$ cat src/rtl/nmr_pkg.sv
// Shared constants and state encoding for the NMR acquisition capture path.
// One-hot FSM states and default sample/word widths.
package nmr_pkg;

  localparam int ADC_W_DEF  = 16;
  localparam int DATA_W_DEF = 32;

  typedef enum logic [3:0] {
    S_IDLE  = 4'b0001,
    S_WAIT  = 4'b0010,
    S_CAP   = 4'b0100,
    S_FLUSH = 4'b1000
  } state_t;

  // Lane index width, kept at least 1 bit when one sample fills a word.
  function automatic int idx_w(input int spw);
    return (spw > 1) ? $clog2(spw) : 1;
  endfunction

endpackage

$ cat src/rtl/nmr_sample_packer.sv
// Packs ADC samples into FIFO words, issues full or flushed partial words.
// Words that meet a full FIFO are dropped and reported through DROP.
module nmr_sample_packer
  import nmr_pkg::*;
#(
  parameter int ADC_WIDTH        = ADC_W_DEF,
  parameter int SAMPLES_PER_WORD = 2,
  parameter int DATA_WIDTH       = DATA_W_DEF
) (
  input  logic                  CLK,
  input  logic                  RESET,
  input  logic                  CLR,
  input  logic                  STROBE,
  input  logic [ADC_WIDTH-1:0]  SAMPLE,
  input  logic                  FLUSH,
  input  logic                  FIFO_FULL,
  output logic                  FIFO_WR,
  output logic [DATA_WIDTH-1:0] FIFO_DATA,
  output logic                  LANE_BUSY,
  output logic                  DROP
);

  localparam int IW = idx_w(SAMPLES_PER_WORD);
  localparam logic [IW-1:0] LAST = IW'(SAMPLES_PER_WORD - 1);

  logic [IW-1:0]         idx_q;
  logic [DATA_WIDTH-1:0] pack_q;
  logic [DATA_WIDTH-1:0] word;
  logic                  issue;

  // Merge the incoming sample into its lane of the pending word.
  always_comb begin
    word = pack_q;
    for (int l = 0; l < SAMPLES_PER_WORD; l++) begin
      if (STROBE && idx_q == IW'(l)) begin
        word[l*ADC_WIDTH +: ADC_WIDTH] = SAMPLE;
      end
    end
  end

  assign issue     = (STROBE && idx_q == LAST) || FLUSH;
  assign DROP      = issue && FIFO_FULL;
  assign LANE_BUSY = (idx_q != '0);

  // Lane index, pack register and registered FIFO write port.
  always_ff @(posedge CLK or posedge RESET) begin
    if (RESET) begin
      idx_q     <= '0;
      pack_q    <= '0;
      FIFO_WR   <= 1'b0;
      FIFO_DATA <= '0;
    end else begin
      FIFO_WR <= issue && !FIFO_FULL;
      if (issue && !FIFO_FULL) begin
        FIFO_DATA <= word;
      end
      if (CLR || issue) begin
        idx_q  <= '0;
        pack_q <= '0;
      end else if (STROBE) begin
        idx_q  <= idx_q + 1'b1;
        pack_q <= word;
      end
    end
  end

endmodule

$ cat src/rtl/nmr_acq_capture.sv
// NMR acquisition capture: samples ADC data inside acquisition windows,
// packs it to the FIFO and keeps per-scan echo/sample counts and overflow.
module nmr_acq_capture
  import nmr_pkg::*;
#(
  parameter int ADC_WIDTH        = ADC_W_DEF,
  parameter int SAMPLES_PER_WORD = 2,
  parameter int DATA_WIDTH       = DATA_W_DEF,
  parameter int SAMPLE_CNT_WIDTH = 32,
  parameter int ECHO_CNT_WIDTH   = 16
) (
  input  logic                        CLK,
  input  logic                        RESET,
  input  logic                        FSMSTAT,
  input  logic                        ACQ_WND,
  input  logic                        ADC_CLK,
  input  logic [ADC_WIDTH-1:0]        ADC_DATA,
  input  logic                        CLR_STAT,
  input  logic                        FIFO_FULL,
  output logic                        FIFO_WR,
  output logic [DATA_WIDTH-1:0]       FIFO_DATA,
  output logic [SAMPLE_CNT_WIDTH-1:0] SAMPLE_CNT,
  output logic [ECHO_CNT_WIDTH-1:0]   ECHO_CNT,
  output logic                        OVERFLOW,
  output logic                        CAPTURING
);

  state_t state_q;
  state_t state_d;
  logic   adc_clk_d;
  logic   strobe;
  logic   scan_start;
  logic   echo_inc;
  logic   flush;
  logic   lane_busy;
  logic   drop;

  // Delay ADC_CLK one cycle for rising-edge detection.
  always_ff @(posedge CLK or posedge RESET) begin
    if (RESET) adc_clk_d <= 1'b0;
    else       adc_clk_d <= ADC_CLK;
  end

  assign strobe = ADC_CLK && !adc_clk_d && ACQ_WND && (state_q == S_CAP);

  // FSM state register.
  always_ff @(posedge CLK or posedge RESET) begin
    if (RESET) state_q <= S_IDLE;
    else       state_q <= state_d;
  end

  // Next-state and per-cycle control strobes.
  always_comb begin
    state_d    = state_q;
    scan_start = 1'b0;
    echo_inc   = 1'b0;
    flush      = 1'b0;
    unique case (state_q)
      S_IDLE: begin
        if (FSMSTAT) begin
          scan_start = 1'b1;
          state_d    = S_WAIT;
        end
      end
      S_WAIT: begin
        if (ACQ_WND) begin
          echo_inc = 1'b1;
          state_d  = S_CAP;
        end else if (!FSMSTAT) begin
          state_d = S_IDLE;
        end
      end
      S_CAP: begin
        if (!ACQ_WND) begin
          state_d = lane_busy ? S_FLUSH : S_WAIT;
        end
      end
      S_FLUSH: begin
        flush   = 1'b1;
        state_d = S_WAIT;
      end
      default: state_d = S_IDLE;
    endcase
  end

  // Per-scan counters and sticky overflow; a new drop beats CLR_STAT.
  always_ff @(posedge CLK or posedge RESET) begin
    if (RESET) begin
      SAMPLE_CNT <= '0;
      ECHO_CNT   <= '0;
      OVERFLOW   <= 1'b0;
    end else begin
      if (scan_start) begin
        SAMPLE_CNT <= '0;
        ECHO_CNT   <= '0;
      end else begin
        if (strobe && SAMPLE_CNT != '1) SAMPLE_CNT <= SAMPLE_CNT + 1'b1;
        if (echo_inc)                   ECHO_CNT   <= ECHO_CNT + 1'b1;
      end
      if (drop)                         OVERFLOW <= 1'b1;
      else if (CLR_STAT || scan_start)  OVERFLOW <= 1'b0;
    end
  end

  assign CAPTURING = (state_q == S_CAP) || (state_q == S_FLUSH);

  nmr_sample_packer #(
    .ADC_WIDTH        (ADC_WIDTH),
    .SAMPLES_PER_WORD (SAMPLES_PER_WORD),
    .DATA_WIDTH       (DATA_WIDTH)
  ) u_packer (
    .CLK       (CLK),
    .RESET     (RESET),
    .CLR       (scan_start),
    .STROBE    (strobe),
    .SAMPLE    (ADC_DATA),
    .FLUSH     (flush),
    .FIFO_FULL (FIFO_FULL),
    .FIFO_WR   (FIFO_WR),
    .FIFO_DATA (FIFO_DATA),
    .LANE_BUSY (lane_busy),
    .DROP      (drop)
  );

endmodule

$ cat config.mk
export PLATFORM = asap7
export DESIGN_NAME = nmr_acq_capture
export DESIGN_NICKNAME = d
export VERILOG_FILES = /design/src/rtl/nmr_pkg.sv /design/src/rtl/nmr_sample_packer.sv /design/src/rtl/nmr_acq_capture.sv
export SDC_FILE = /design/constraint.sdc
export NUM_CORES = 1
export LEC_CHECK = 0
export BUFFER_PORTS_ARGS = -buffer_cell BUFx2_ASAP7_75t_R
export CORE_MARGIN = 1
export CORE_UTILIZATION = 58
export CORNER = TC
export DETAILED_ROUTE_END_ITERATION = 10
export GPL_TIMING_DRIVEN = 0
export HOLD_SLACK_MARGIN = 10.0
export PLACE_DENSITY_LB_ADDON = 0.12
export REMOVE_ABC_BUFFERS = 1
export SLEW_MARGIN = 20
export SYNTH_ARGS = -nofsm -noshare
export SYNTH_HDL_FRONTEND = slang
export SYNTH_HIERARCHICAL = 1
export SYNTH_MINIMUM_KEEP_SIZE = 0
export SYNTH_SLANG_ARGS = --single-unit
$ cat constraint.sdc
# times in ps, capacitances in fF
create_clock -name CLK -period 410 [get_ports CLK]
set_input_delay 102.5 -clock CLK [delete_from_list [all_inputs] [get_ports CLK]]
set_output_delay 102.5 -clock CLK [all_outputs]
set_load 0.5 [all_outputs]
$ cat asap7_excerpts/config.mk
# From asap7/config.mk (excerpt)
# A value set with ?= is a default, which the design's own settings replace.
export DONT_USE_CELLS          = *x1p*_ASAP7* *xp*_ASAP7*
export DONT_USE_CELLS          += SDF* ICG*
export IO_PLACER_H             ?= M4
export IO_PLACER_V             ?= M5
export MIN_ROUTING_LAYER       ?= M2
export MIN_CLK_ROUTING_LAYER   ?= M4
export MAX_ROUTING_LAYER       ?= M7
$ cat asap7_excerpts/tech.lef
# From asap7/lef/asap7_tech_1x_201209.lef (excerpt)
LAYER M1
  TYPE ROUTING ;
  DIRECTION VERTICAL ;
  PITCH 0.036 ;
  WIDTH 0.018 ;
END M1
LAYER M2
  TYPE ROUTING ;
  DIRECTION HORIZONTAL ;
  WIDTH 0.018 ;
  PITCH 0.045 0.036 ;
END M2
LAYER M3
  TYPE ROUTING ;
  DIRECTION VERTICAL ;
  PITCH 0.036 ;
  WIDTH 0.018 ;
END M3
LAYER M4
  TYPE ROUTING ;
  DIRECTION HORIZONTAL ;
  PITCH 0.048 ;
  WIDTH 0.024 ;
END M4
LAYER M5
  TYPE ROUTING ;
  DIRECTION VERTICAL ;
  PITCH 0.048 ;
  WIDTH 0.024 ;
END M5
LAYER M6
  TYPE ROUTING ;
  DIRECTION HORIZONTAL ;
  PITCH 0.064 ;
  WIDTH 0.032 ;
END M6
LAYER M7
  TYPE ROUTING ;
  DIRECTION VERTICAL ;
  PITCH 0.064 ;
  WIDTH 0.032 ;
  TYPE ROUTING ;
  DIRECTION VERTICAL ;
END M7
# From asap7/lef/asap7sc7p5t_28_R_1x_220121a.lef (excerpt)
SITE asap7sc7p5t
  CLASS CORE ;
  SIZE 0.054 BY 0.270 ;
END asap7sc7p5t
$ cat asap7_excerpts/setRC.tcl
# From asap7/setRC.tcl (excerpt)
# kohm/um and fF/um, for estimates until the routed wires are extracted.
set_layer_rc -layer M2 -resistance 4.62311E-02 -capacitance 1.84542E-01
set_layer_rc -layer M3 -resistance 3.63251E-02 -capacitance 1.53955E-01
set_layer_rc -layer M4 -resistance 2.03083E-02 -capacitance 1.89434E-01
set_layer_rc -layer M5 -resistance 1.93005E-02 -capacitance 1.71593E-01
set_layer_rc -layer M6 -resistance 1.18619E-02 -capacitance 1.76146E-01
set_layer_rc -layer M7 -resistance 1.25311E-02 -capacitance 1.47030E-01
set_wire_rc -signal -resistance 3.23151E-02 -capacitance 1.73323E-01
set_wire_rc -clock -resistance 5.13971E-02 -capacitance 1.44549E-01
$ cat asap7_excerpts/cells.lib
/* Excerpt of the cell library that the flow read, with its values unchanged. It holds, for a
   selection of cell families, the type with the most instances after synthesis of the first run.
   Some cells of the worst setup path after synthesis of the first run are included. Delay tables
   are given for some arcs of that path, cut to the rows and columns near its slews and loads. All
   files have the units and conditions of the first. Everything else is left out. */
/* asap7/lib/NLDM/asap7sc7p5t_INVBUF_RVT_TT_nldm_220122.lib.gz */
library (asap7sc7p5t_INVBUF_RVT_TT_nldm_211120) {
  delay_model : table_lookup;
  capacitive_load_unit (1,ff);
  leakage_power_unit : "1pW";
  time_unit : "1ps";
  voltage_unit : "1V";
  nom_temperature : 25;
  nom_voltage : 0.7;
  operating_conditions (PVT_0P7V_25C) {
    process : 1;
    temperature : 25;
    voltage : 0.7;
  }
  lu_table_template (delay_template_7x7_x1) {
    variable_1 : input_net_transition;
    variable_2 : total_output_net_capacitance;
  }
  cell (BUFx2_ASAP7_75t_R) {
    area : 0.0729;
    pin (Y) {
      direction : output;
      function : "A";
      max_capacitance : 92.16;
      timing () {
        related_pin : "A";
        timing_sense : positive_unate;
        timing_type : combinational;
        cell_fall (delay_template_7x7_x1) {
          index_1 ("10, 20");
          index_2 ("2.88, 5.76, 11.52");
          values ( \
            "23.2247, 28.4881, 38.1668", \
            "26.8191, 32.0155, 41.7962" \
          );
        }
      }
    }
    pin (A) {
      direction : input;
      capacitance : 0.534279;
    }
  }
  cell (INVx1_ASAP7_75t_R) {
    area : 0.04374;
    leakage_power () {
      value : 51.1588;
    }
    pin (Y) {
      direction : output;
      function : "!A";
      max_capacitance : 46.08;
    }
    pin (A) {
      direction : input;
      capacitance : 0.619928;
    }
  }
}
/* asap7/lib/NLDM/asap7sc7p5t_OA_RVT_TT_nldm_211120.lib.gz */
library (asap7sc7p5t_OA_RVT_TT_nldm_211120) {
  cell (OA21x2_ASAP7_75t_R) {
    area : 0.10206;
    leakage_power () {
      value : 177.822;
    }
    pin (Y) {
      direction : output;
      function : "(A1 * B) + (A2 * B)";
      max_capacitance : 92.16;
    }
    pin (A1) {
      direction : input;
      capacitance : 0.554684;
    }
    pin (A2) {
      direction : input;
      capacitance : 0.584891;
    }
    pin (B) {
      direction : input;
      capacitance : 0.572654;
    }
  }
}
/* asap7/lib/NLDM/asap7sc7p5t_SEQ_RVT_TT_nldm_220123.lib */
library (asap7sc7p5t_SEQ_RVT_TT_nldm_220123) {
  lu_table_template (delay_template_7x7) {
    variable_1 : input_net_transition;
    variable_2 : total_output_net_capacitance;
  }
  cell (DFFASRHQNx1_ASAP7_75t_R) {
    area : 0.37908;
    leakage_power () {
      value : 288.555;
    }
    pin (QN) {
      direction : output;
      function : "IQN";
      max_capacitance : 46.08;
      timing () {
        related_pin : "CLK";
        timing_sense : non_unate;
        timing_type : rising_edge;
        cell_fall (delay_template_7x7) {
          index_1 ("5, 10");
          index_2 ("2.88, 5.76, 11.52");
          values ( \
            "67.2161, 80.6453, 102.26", \
            "68.9454, 82.3745, 103.994" \
          );
        }
      }
    }
    pin (CLK) {
      direction : input;
      capacitance : 0.462899;
    }
    pin (D) {
      direction : input;
      capacitance : 0.561679;
    }
    pin (RESETN) {
      direction : input;
      capacitance : 0.73979;
    }
    pin (SETN) {
      direction : input;
      capacitance : 1.07945;
    }
    ff (IQN,IQNN) {
      clear : "!SETN";
      clocked_on : "CLK";
      next_state : "!D";
      preset : "!RESETN";
    }
  }
}
/* asap7/lib/NLDM/asap7sc7p5t_SIMPLE_RVT_TT_nldm_211120.lib.gz */
library (asap7sc7p5t_SIMPLE_RVT_TT_nldm_211120) {
  lu_table_template (delay_template_7x7_x1) {
    variable_1 : input_net_transition;
    variable_2 : total_output_net_capacitance;
  }
  cell (AND3x1_ASAP7_75t_R) {
    area : 0.08748;
    leakage_power () {
      value : 100.76;
    }
    pin (Y) {
      direction : output;
      function : "(A * B * C)";
      max_capacitance : 46.08;
    }
    pin (A) {
      direction : input;
      capacitance : 0.589755;
    }
    pin (B) {
      direction : input;
      capacitance : 0.553015;
    }
    pin (C) {
      direction : input;
      capacitance : 0.55229;
    }
  }
  cell (NAND3x1_ASAP7_75t_R) {
    area : 0.16038;
    pin (Y) {
      direction : output;
      function : "(!A) + (!B) + (!C)";
      max_capacitance : 46.08;
      timing () {
        related_pin : "A";
        timing_sense : negative_unate;
        timing_type : combinational;
        cell_rise (delay_template_7x7_x1) {
          index_1 ("10, 20");
          index_2 ("0.72, 1.44");
          values ( \
            "11.3583, 14.5689", \
            "14.7133, 18.0417" \
          );
        }
      }
    }
    pin (A) {
      direction : input;
      capacitance : 1.29358;
    }
    pin (B) {
      direction : input;
      capacitance : 1.26033;
    }
    pin (C) {
      direction : input;
      capacitance : 1.208;
    }
  }
  cell (OR3x1_ASAP7_75t_R) {
    area : 0.08748;
    pin (Y) {
      direction : output;
      function : "(A) + (B) + (C)";
      max_capacitance : 46.08;
      timing () {
        related_pin : "C";
        timing_sense : positive_unate;
        timing_type : combinational;
        cell_fall (delay_template_7x7_x1) {
          index_1 ("10, 20, 40");
          index_2 ("0.72, 1.44");
          values ( \
            "29.074, 32.6708", \
            "31.1625, 34.7543", \
            "34.8504, 38.4776" \
          );
        }
      }
    }
    pin (A) {
      direction : input;
      capacitance : 0.591509;
    }
    pin (B) {
      direction : input;
      capacitance : 0.553062;
    }
    pin (C) {
      direction : input;
      capacitance : 0.553348;
    }
  }
}
# Cells and area after synthesis of the first run, for the excerpt's cell types
# cell n total_area_um2
set synth_cells_by_type {}
lappend synth_cells_by_type {DFFASRHQNx1 120 45.490}
lappend synth_cells_by_type {INVx1 115 5.030}
lappend synth_cells_by_type {AND3x1 63 5.511}
lappend synth_cells_by_type {OA21x2 54 5.511}
lappend synth_cells_by_type {OR3x1 32 2.799}
lappend synth_cells_by_type {BUFx2 24 1.750}
lappend synth_cells_by_type {NAND3x1 1 0.160}
lappend synth_cells_by_type {{types not in the excerpt (26)} 253 25.748}
lappend synth_cells_by_type {{all cells} 662 92.000}

# Worst setup path after synthesis of the first run, arc by arc
# No wires, ideal clock.
dict set report synth_path_start {
  kind {flip-flop to flip-flop}
  launch_clk_at_ps 0.0
}
# cell pins edge_in_out input_slew_ps fanout output_load_fF arc_delay_ps t_out_ps
set synth_arcs {}
lappend synth_arcs {DFFASRHQNx1 {CLK to QN} {rise to fall} 0.0 5 3.97 70.6 70.6}
lappend synth_arcs {OR5x1 {E to Y} {fall to fall} 45.1 1 1.20 55.3 125.9}
lappend synth_arcs {BUFx6f {A to Y} {fall to fall} 20.1 8 5.10 23.0 148.9}
lappend synth_arcs {OR5x1 {C to Y} {fall to fall} 10.6 3 2.20 52.6 201.5}
lappend synth_arcs {OR3x1 {B to Y} {fall to fall} 27.0 3 2.74 41.5 243.0}
lappend synth_arcs {OA21x2 {A2 to Y} {fall to fall} 25.6 6 2.93 33.5 276.5}
lappend synth_arcs {BUFx2 {A to Y} {fall to fall} 16.8 10 5.19 29.9 306.4}
lappend synth_arcs {OR3x1 {C to Y} {fall to fall} 21.9 1 1.29 34.4 340.8}
lappend synth_arcs {NAND3x1 {A to Y} {fall to rise} 16.4 1 0.56 12.8 353.6}
dict set report synth_capture {
  t_arrival_ps 353.6
  required_ps 382.7
  slack_ps 29.2
}

==> impl_results.md, run 1 <==
* Syn. warnings at 33
* Sink Count at 120
* R2R depth at 6
* # nets final at 924
* HP Class: in2reg
* HP Start: ADC_CLK
* Initial Util at 59.1%
* Avg Synthesized Cell Area at roughly 0.14 um^2
* DRT iter0 DRCs at 181
* Seq/Total Area, Yosys at around half
* Mapped Area at around 90 um^2
* Core box area at 156 um^2
* Worst Path Required at 472 ps
* WHS Endpoint: adc_clk_d
* Flop2flop setup slack at 7 ps
* Ant. Diodes at 0
* Pwr Total at 737 uW
* Later-pin clock latency in the skew report at around 84 ps
* Clock slew at reported path FFs at 14 ps
* Crit Reg-Reg Startpoint: SAMPLE_CNT[3]
* Power Density at 6450 nW/um^2
* Commonest cells in the netlist: DFFASRHQNx1, INVx1, AND3x1
* Final WL at roughly 2000 um
* Largest net degree at the start of global routing at 36
* Yosys cell types at 33
* Clk buf depth at 2
* Share of post-route cells with drive strength above 1 at 30.3%
* Fill count at 856
* Outcome: complete, no violations
* H-tree levels at 4
* Most common cell in the netlist: DFFASRHQNx1
* Leak at 97.3 nW
* Drt drc at 0
* Number of global-route vias before repair at around 6600
* Antenna viol nets, final at 0
* First-pass GRT wire length at 3130 um
* Hold depth at 1
* Worst rel slew slack at 52.6%
* P&R area growth vs syn at 24.1%
* Root Buffer: BUFx4
* Setup ws final at 6.67 ps
* Rows at 46
* PortBufs at 105
* Period Utilization, post-route at a little over nine tenths
* Max cap viols at 0
* GPL Wtd Cong at 0.553
* Synth Flop Type: DFFASRHQNx1
* Synth top area share at between 40% and 50%
* Crit path kind: reg2reg
* Max-slew violations at 0
* Worst slack at placement at -194 ps
* Slew @ Worst Pin at 152 ps
* Synth async-reset ratio at 100%
* Mapped Cells at 662
* Final Skew at 5.65 ps
* Chip Height at 14.6 um
* I/O pin cnt at between 100 and 150
* Cell taking the most area after synthesis: DFFASRHQNx1
* Final hold violation count at 0
* CP endpoint kind: flip-flop
* Grt total ovfl at 0
* CTS buffer count at 17
* Via density at 7.06
* Total global-route track usage at 11.3%
* Final worst path period need at ~400 ps
* Max VDD drop at around 2.7 mV
* Critical Path AT at 465 ps
* Final setup fails at 0
* R2R Path End: SAMPLE_CNT[8]
* RSZ-0062 raised after global routing: no
* HPWL after detailed placement at 1280 um
* Worst setup SP type: flip-flop
* Fmax at 2480 MHz
* CP max FO at 12
* Most area-consuming cells after synthesis: DFFASRHQNx1, AND3x1, OA21x2
* Synthesis-stage register bit count at 120
* Die footprint at 213 um^2
* CTS tree: built
* Die X-Extent at 14.6 um
* DRT Pass-1 Iters at 4
* Drt wl/cell at 1.94 um
* Via count at approximately 7100
* Utilization after layout at 73.4%
[flip-flops by register name, summed over array words and instances (netlist names)]
name / flops
u_packer/LANE_BUSY: 1
u_packer/pack_q: 32
u_packer/FIFO_DATA: 32
state_q: 4
ECHO_CNT: 16
OVERFLOW: 1
adc_clk_d: 1
SAMPLE_CNT: 32
u_packer/FIFO_WR: 1
[cell families (layout without fill, tap and decap cells)]
family | after synthesis | count (layout) | share of synthesized area [%]
AND/OR/NAND/NOR | 228 | 230 | 22.9
buffers and inverters | 154 | 284 | 9.14
AO/OA/AOI/OAI | 151 | 153 | 17.2
flip-flops | 120 | 120 | 49.4
XOR/XNOR | 7 | 7 | 1.22
other | 2 | 120 | 0.0951
[how the worst max path moves through the flow]
stage / cells past startpoint / from / end
2_1_floorplan: 6 / state_q[2] / u_packer/FIFO_DATA[16]
3_3_place_gp: 6 / state_q[2] / u_packer/FIFO_DATA[31]
3_5_place_dp: 9 / state_q[2] / u_packer/FIFO_DATA[26]
4_1_cts: 6 / SAMPLE_CNT[4] / SAMPLE_CNT[27]
5_1_grt: 6 / SAMPLE_CNT[3] / SAMPLE_CNT[8]
6_report: 6 / SAMPLE_CNT[3] / SAMPLE_CNT[8]
[cell type report]
| class | count | area (um^2) | area share, % |
|---|---|---|---|
| Sequential cell | 120 | 45.5 | 39.8 |
| Multi-Input combinational cell | 390 | 38.6 | 33.8 |
| Timing Repair Buffer | 136 | 11.8 | 10.4 |
| Tie cell | 120 | 5.25 | 4.60 |
| Inverter | 116 | 5.18 | 4.53 |
| Clock buffer | 27 | 4.77 | 4.18 |
| Tap cell | 92 | 2.68 | 2.35 |
| Clock inverter | 5 | 0.394 | 0.345 |
[critical path, cell delays in order (launching register included)]
cell,delay (ps)
DFFASRHQNx1,72
OR5x2,76
OR5x1,62
OR3x2,58
OAI21x1,34
AND2x2,42
AO221x1,33
[report_power, final]
group | total, mW | switching (mW) | internal [mW] | leakage (nW)
logic | 0.125 | 0.0805 | 0.0449 | 72.0
registers | 0.233 | 0.0124 | 0.220 | 18.0
clock network | 0.379 | 0.142 | 0.237 | 7.31
[routing by layer]
metal  wire length, um  GRT usage, %
M7                   0             0
M2                 658          24.7
M6                   0             0
M5                  58          3.33
M3                 999          23.5
M4                 236          4.08
[per-stage QoR]
step | cell area [um^2] | std cells | hold WS [ps] | setup TNS, ps
global placement | 104 | 939 | 64.0 | -18534
finish | 114 | 1006 | 25.7 | 0
detailed placement | 107 | 951 | 64.0 | -11991
floorplan | 93.8 | 742 | 62.2 | -8190
global route | 114 | 1006 | 21.3 | 0
CTS | 114 | 999 | 24.6 | 0
[placed cells by master (no fill, tap or decap), types with 25 or more instances in the layout]
cell,count
DFFASRHQNx1,120
AOI21x1,25
OA21x2,55
TIEHIx1,120
OR3x1,31
OR4x1,32
INVx1,111
AND3x1,63
NOR2x1,45
BUFx2,109
AO21x1,38
[timing repair]
action                                  4_1_cts  5_1_grt
hold buffers                                  0        0
hold endpoints to repair                      0        0
gates cloned                                  3        1
resized for setup                             6        2
setup buffers                                13        6
pin swaps                                     4        1
endpoints found under the setup margin       98       45
(Power assumes the default switching activity.)
==> run 2, diff against run 1 <==
Settings changed: CORE_UTILIZATION 58 to 35, CTS_CLUSTER_SIZE from default to 16, SKIP_CTS_REPAIR_TIMING from default to 1.
==> run 2 against run 1 <==
  * Critical path type unchanged
  * Cell area is 1.5% higher
  * Critical endpoint unchanged
  * Setup slack worse by 0.81 ps
  * Combinational power hardly changed
  * Sequential power hardly changed
  * Wire length is 7.2% higher
  * Via count is 3.2% lower
  * Worst hold slack worse by 2.9 ps
  * First-iteration DRC count is 36% lower
  * Fmax is 0.20% lower
  * Cell count is 3.6% higher
  * Global-route usage is 3.8 points lower
  * Sequential share of layout area is 0.60 points lower
==> impl_results.md, run 2 (same netlist as run 1, synthesis figures left out) <==
* Final instance area at 116 um^2 (+1.5%)
* WL M4 at 187 um (-21%)
* Final hold violation count at 0 (unchanged)
* R2R depth at 7 (+1)
* # nets final at 934 (+1.1%)
* Later-pin clock latency in the skew report at 83 ps (about the same)
* Worst path max stage delay at 74 ps (-2 ps)
* Final worst path period need at 404 ps (+0.813 ps)
* Most frequent cells in the layout: DFFASRHQNx1, TIEHIx1, INVx1
* Clock slew at reported path FFs at 15 ps (about the same)
* Core box area at 257 um^2 (+65%)
* GR Util M3 at 15.7% (-7.8 points)
* Max cap viols at 0 (unchanged)
* Worst setup SP type: flip-flop
* Hold depth at 1 (unchanged)
* CP endpoint kind: flip-flop
* WL M2 at 798 um (+21%)
* Max-slew violations at 0 (unchanged)
* Via count at 6876 (-3.2%)
* CP max stage cell: OR5x2
* Grt total ovfl at 0 (unchanged)
* Die footprint at 332 um^2 (+56%)
* PortBufs at 105 (unchanged)
* WHS at 22.8 ps (-2.89 ps)
* Busiest layer in global routing: M2
* Routed wl M3 at 1060 um (+6.1%)
* I/O pin cnt at 106 (unchanged)
* Final Skew at 5.62 ps (-0.0241 ps)
* Delay-heaviest family, CP: simple AND/OR/NAND/NOR gates
* Area after DPL at 107 um^2 (+0.68%)
* Antenna viol nets, final at 0 (unchanged)
* First-pass GRT wire length at 3200 um (+2.1%)
* HP Class: in2reg
* Root Buffer: BUFx4
* Slew @ Worst Pin at 165 ps (+12.9 ps)
* Leak at 100 nW (+3.0%)
* Power Density at 6400 nW/um^2 (-0.85%)
* Crit path kind: reg2reg
* Worst rel slew slack at 48.5% (-4.0 points)
* P&R area growth vs syn at 26.0%
* CP Cell Sequence: OR5x2 > OR5x1 > OR3x2 > OAI21x1 > BUFx6f > AND2x2 > AO221x1
* Period Utilization, post-route at 98.6% (+0.20 points)
* GPL Wtd Cong at 0.542 (-1.9%)
* GR Util M2 at 16.6% (-8.1 points)
* Chip Height at 18.2 um (+25%)
* Largest net degree at the start of global routing at 38 (+5.6%)
* Drt wl/cell at 2.01 um (+3.5%)
* Buf/Inv on CP at 1 (+1)
* Crit Reg-Reg Startpoint: SAMPLE_CNT[3]
* Fill count at 1383 (+62%)
* Critical Path AT at 466 ps (about the same)
* HPWL after detailed placement at 1400 um (+9.6%)
* Flop2flop setup slack at 6 ps (about the same)
* Number of global-route vias before repair at 6358 (-3.7%)
* CTS tree: built
* Utilization after layout at 45.1% (-28 points)
* M4 Use GR at 2.59% (-1.5 points)
* DRT Pass-1 Iters at 4 (unchanged)
* RSZ-0062 raised after global routing: yes
* WHS Endpoint: adc_clk_d
* Max VDD drop at 2.41 mV (-11%)
* R2R Path End: SAMPLE_CNT[8]
* CTS buffer count at 17 (unchanged)
* Total global-route track usage at 7.53% (-3.8 points)
* Final WL at 2090 um (+7.2%)
* Ant. Diodes at 0 (unchanged)
* Share of post-route cells with drive strength above 1 at 31.1% (+0.75 points)
* DRT iter0 DRCs at 116 (-36%)
* Top flop regs: SAMPLE_CNT (32), u_packer/FIFO_DATA (32), u_packer/pack_q (32)
* Worst Path Required at 472 ps (about the same)
* Via density at 6.60 (-6.6%)
* Outcome: complete, no violations
* Die X-Extent at 18.2 um (+25%)
* Rows at 59 (+28%)
* H-tree levels at 4 (unchanged)
* Drt drc at 0 (unchanged)
* Final setup fails at 0 (unchanged)
* Sink Count at 120 (unchanged)
* CP max FO at 11 (-1)
* HP Start: ADC_CLK
* Clk buf depth at 2 (unchanged)
* Initial Util at 35.8% (-23 points)
* Fmax at 2470 MHz (-0.20%)
run 2: cell count changes in the layout (fill, tap and decap cells not counted), sizes merged:
cell / delta
BUF: +8
INV: +3
AND4: -1
OA21: -1
NOR2: +1
run 2: per-layer routing:
layer	part of all wire, %	up-vias
M1	-	2589
M2	38	3848
M3	51	376
M4	8.9	63
M5	2.2	0
M6	0	0
M7	0	-
run 2: how the worst max path moves through the flow:
stage / from / end / slack [ps] / depth (start not counted)
global route: SAMPLE_CNT[3] / SAMPLE_CNT[8] / -2 / 7
finish: SAMPLE_CNT[3] / SAMPLE_CNT[8] / 6 / 7
floorplan: state_q[2] / u_packer/FIFO_DATA[16] / -160 / 6
detailed placement: state_q[2] / u_packer/FIFO_DATA[21] / -164 / 8
global placement: state_q[2] / u_packer/FIFO_DATA[25] / -316 / 6
CTS: state_q[2] / u_packer/FIFO_DATA[21] / -166 / 8
run 2: cell type report:
class	count	area (um^2)	area share, %
Tap cell	118	3.44	2.97
Tie cell	120	5.25	4.53
Multi-Input combinational cell	389	38.5	33.2
Clock buffer	24	4.48	3.86
Clock inverter	8	0.714	0.616
Inverter	116	5.16	4.45
Timing Repair Buffer	147	12.8	11.1
Sequential cell	120	45.5	39.3
run 2: stage by stage:
stage | power (mW) | setup slack, ps | TNS [ps] | instances
5_1_grt | 0.767 | -2.07 | -2.60 | 1042
2_1_floorplan | 0.318 | -160 | -8190 | 742
3_3_place_gp | 0.344 | -316 | -20173 | 965
4_1_cts | 0.741 | -166 | -10998 | 1010
3_5_place_dp | 0.356 | -164 | -10628 | 978
6_report | 0.742 | 5.86 | 0 | 1042
run 2: report_power, final:
part	switching (mW)	internal [mW]	leakage [nW]
sequential	0.0118	0.220	18.0
clock	0.152	0.231	7.41
combinational	0.0810	0.0453	74.8
==> run 3, diff against run 2 <==
Settings changed: MAX_ROUTING_LAYER from default to M5.
==> run 3 against run 2 <==
  * Combinational power about the same
  * Global-route usage increased by 2.3 points
  * Register-to-register slack about the same
  * Sequential share of layout area about the same
  * Fmax increased by 0.14%
  * Clock skew increased by 0.71 ps
  * Critical path type unchanged
  * Die area unchanged
  * First-iteration DRC count increased by 24%
  * Cell area about the same
  * Sequential power about the same
  * Count of clock-buffer cells in the layout unchanged
  * Utilization about the same
==> impl_results.md, run 3 (same netlist as run 1, synthesis figures left out) <==
* Worst Path Required at 471 ps (about the same)
* CP Cell Sequence: OR5x2 > OR5x1 > OR3x2 > OAI21x1 > BUFx6f > AND2x2 > AO221x1
* Flop2flop setup slack at 6 ps (about the same)
* Final Skew at 6.33 ps (+0.709 ps)
* Slew @ Worst Pin at 164 ps (-0.428 ps)
* Top flop regs: SAMPLE_CNT (32), u_packer/FIFO_DATA (32), u_packer/pack_q (32)
* Drt wl/cell at 2.00 um (-0.24%)
* Clk buf depth at 2 (unchanged)
* Power Density at 6400 nW/um^2 (about the same)
* Clock power frac at 51.6% (about the same)
* Worst setup SP type: flip-flop
* DRT iter0 DRCs at 144 (+24%)
* Outcome: complete, no violations
* Worst slack at placement at -164 ps (-0.140 ps)
* HP Class: in2reg
* Share of post-route cells with drive strength above 1 at 31.1% (unchanged)
* RSZ-0062 raised after global routing: yes
* Final worst path period need at 404 ps (-0.585 ps)
* Largest net degree at the start of global routing at 38 (unchanged)
* WL M2 at 819 um (+2.6%)
* Critical Path AT at 465 ps (about the same)
* Drt drc at 0 (unchanged)
* Sw Share at 33.0% (about the same)
* Via count at 6846 (-0.44%)
* Clock slew at reported path FFs at 15 ps (about the same)
* Final WL at 2090 um (-0.24%)
* Crit Reg-Reg Startpoint: SAMPLE_CNT[3]
* I/O pin cnt at 106 (unchanged)
* Die footprint at 332 um^2 (unchanged)
* Initial Util at 35.8% (unchanged)
* Core box area at 257 um^2 (unchanged)
* Max VDD drop at 2.41 mV (+0.11%)
* Crit path kind: reg2reg
* CP endpoint kind: flip-flop
* Worst path max stage delay at 74 ps (about the same)
* Sequential share of power at 31.3% (about the same)
* NetSw at 245 uW (about the same)
* DRT Pass-1 Iters at 3 (-1)
* HPWL after detailed placement at 1400 um (unchanged)
* Worst rel slew slack at 48.7% (+0.13 points)
* Chip Height at 18.2 um (unchanged)
* WHS Endpoint: adc_clk_d
* Max-slew violations at 0 (unchanged)
* R2R depth at 7 (unchanged)
* Sink Count at 120 (unchanged)
* P&R area growth vs syn at 26.0% (about the same)
* PortBufs at 105 (unchanged)
* Setup ws final at 6.45 ps (+0.585 ps)
* Antenna viol nets, final at 0 (unchanged)
* Most frequent cells in the layout: DFFASRHQNx1, TIEHIx1, INVx1
* Via density at 6.57 (-0.44%)
* # nets final at 934 (unchanged)
* CP max FO at 11 (unchanged)
* H-tree levels at 4 (unchanged)
* CTS tree: built
* Fmax at 2480 MHz (+0.14%)
* Combinational Power Share at 17.1% (about the same)
* CTS buffer count at 17 (unchanged)
* Hold depth at 1 (unchanged)
* GPL Wtd Cong at 0.584 (+7.7%)
* Ant. Diodes at 0 (unchanged)
* Number of global-route vias before repair at 6368 (+0.16%)
* Root Buffer: BUFx4
* HP Start: ADC_CLK
* Routed wl M3 at 1040 um (-2.0%)
* Total global-route track usage at 9.81% (+2.3 points)
* Final hold violation count at 0 (unchanged)
* Period Utilization, post-route at 98.4% (-0.14 points)
* Delay-heaviest family, CP: simple AND/OR/NAND/NOR gates
* Later-pin clock latency in the skew report at 84 ps (about the same)
* Rows at 59 (unchanged)
* TNS Setup at 0 ps (unchanged)
* Final setup fails at 0 (unchanged)
* Grt total ovfl at 0 (unchanged)
* WL M4 at 166 um (-11%)
* Buf/Inv on CP at 1 (unchanged)
* CP max stage cell: OR5x2
* P_int at 497 uW (+0.13%)
* Leak at 100 nW (+0.18%)
* Max cap viols at 0 (unchanged)
* Utilization after layout at 45.1% (about the same)
* First-pass GRT wire length at 3190 um (-0.13%)
* Die X-Extent at 18.2 um (unchanged)
* R2R Path End: SAMPLE_CNT[8]
run 3: layout make-up:
| class | count | area [um^2] |
|---|---|---|
| clock buffers | 24 | 4.48 |
| clock inverters | 8 | 0.714 |
| fillers | 1383 | 141 |
| inverters | 116 | 5.16 |
| multi-input cells | 389 | 38.5 |
| flip-flops and latches | 120 | 45.5 |
| well taps | 118 | 3.44 |
| tie cells | 120 | 5.25 |
| repair buffers | 147 | 12.9 |
run 3: metal layers:
layer / vias to the layer above / global-route usage [%] / part of all wire (%)
M1: 2589 / - / -
M2: 3811 / 16.9 / 39
M3: 383 / 15.5 / 50
M4: 63 / 2.16 / 8.0
M5: 0 / 2.25 / 3.0
M6: 0 / - / 0
M7: - / - / 0
run 3: stage by stage:
step                      instance area [um^2]  hold slack (ps)  cells  total power, mW
after global routing                       116             17.8   1042            0.768
final                                      116             23.2   1042            0.742
after CTS                                  112             20.3   1010            0.741
after floorplan                           93.8             62.2    742            0.318
after global placement                     105             64.0    965            0.344
after detailed placement                   107             64.2    978            0.356
run 3: how the worst max path moves through the flow:
stage          slack [ps]          start  cells after the start                      to
2_1_floorplan        -160     state_q[2]                      6  u_packer/FIFO_DATA[16]
3_3_place_gp         -316     state_q[2]                      6  u_packer/FIFO_DATA[25]
3_5_place_dp         -164     state_q[2]                      8  u_packer/FIFO_DATA[21]
4_1_cts              -166     state_q[2]                      8  u_packer/FIFO_DATA[21]
5_1_grt                -2  SAMPLE_CNT[3]                      7           SAMPLE_CNT[8]
6_report                6  SAMPLE_CNT[3]                      7           SAMPLE_CNT[8]
run 3: power groups by stage:
stage               Clock (mW)  Sequential [mW]  Combinational [mW]
finish                   0.383            0.232               0.127
global route             0.401            0.233               0.135
CTS                      0.390            0.232               0.119
detailed placement           0            0.237               0.119
global placement             0            0.237               0.107
floorplan                    0            0.236              0.0823
run 3: worst reg2reg max path, stage delays in order, from the launching register on:
cell and delay (ps):
DFFASRHQNx1 71, OR5x2 75, OR5x1 63, OR3x2 57
OAI21x1 24, BUFx6f 23, AND2x2 35, AO221x1 35
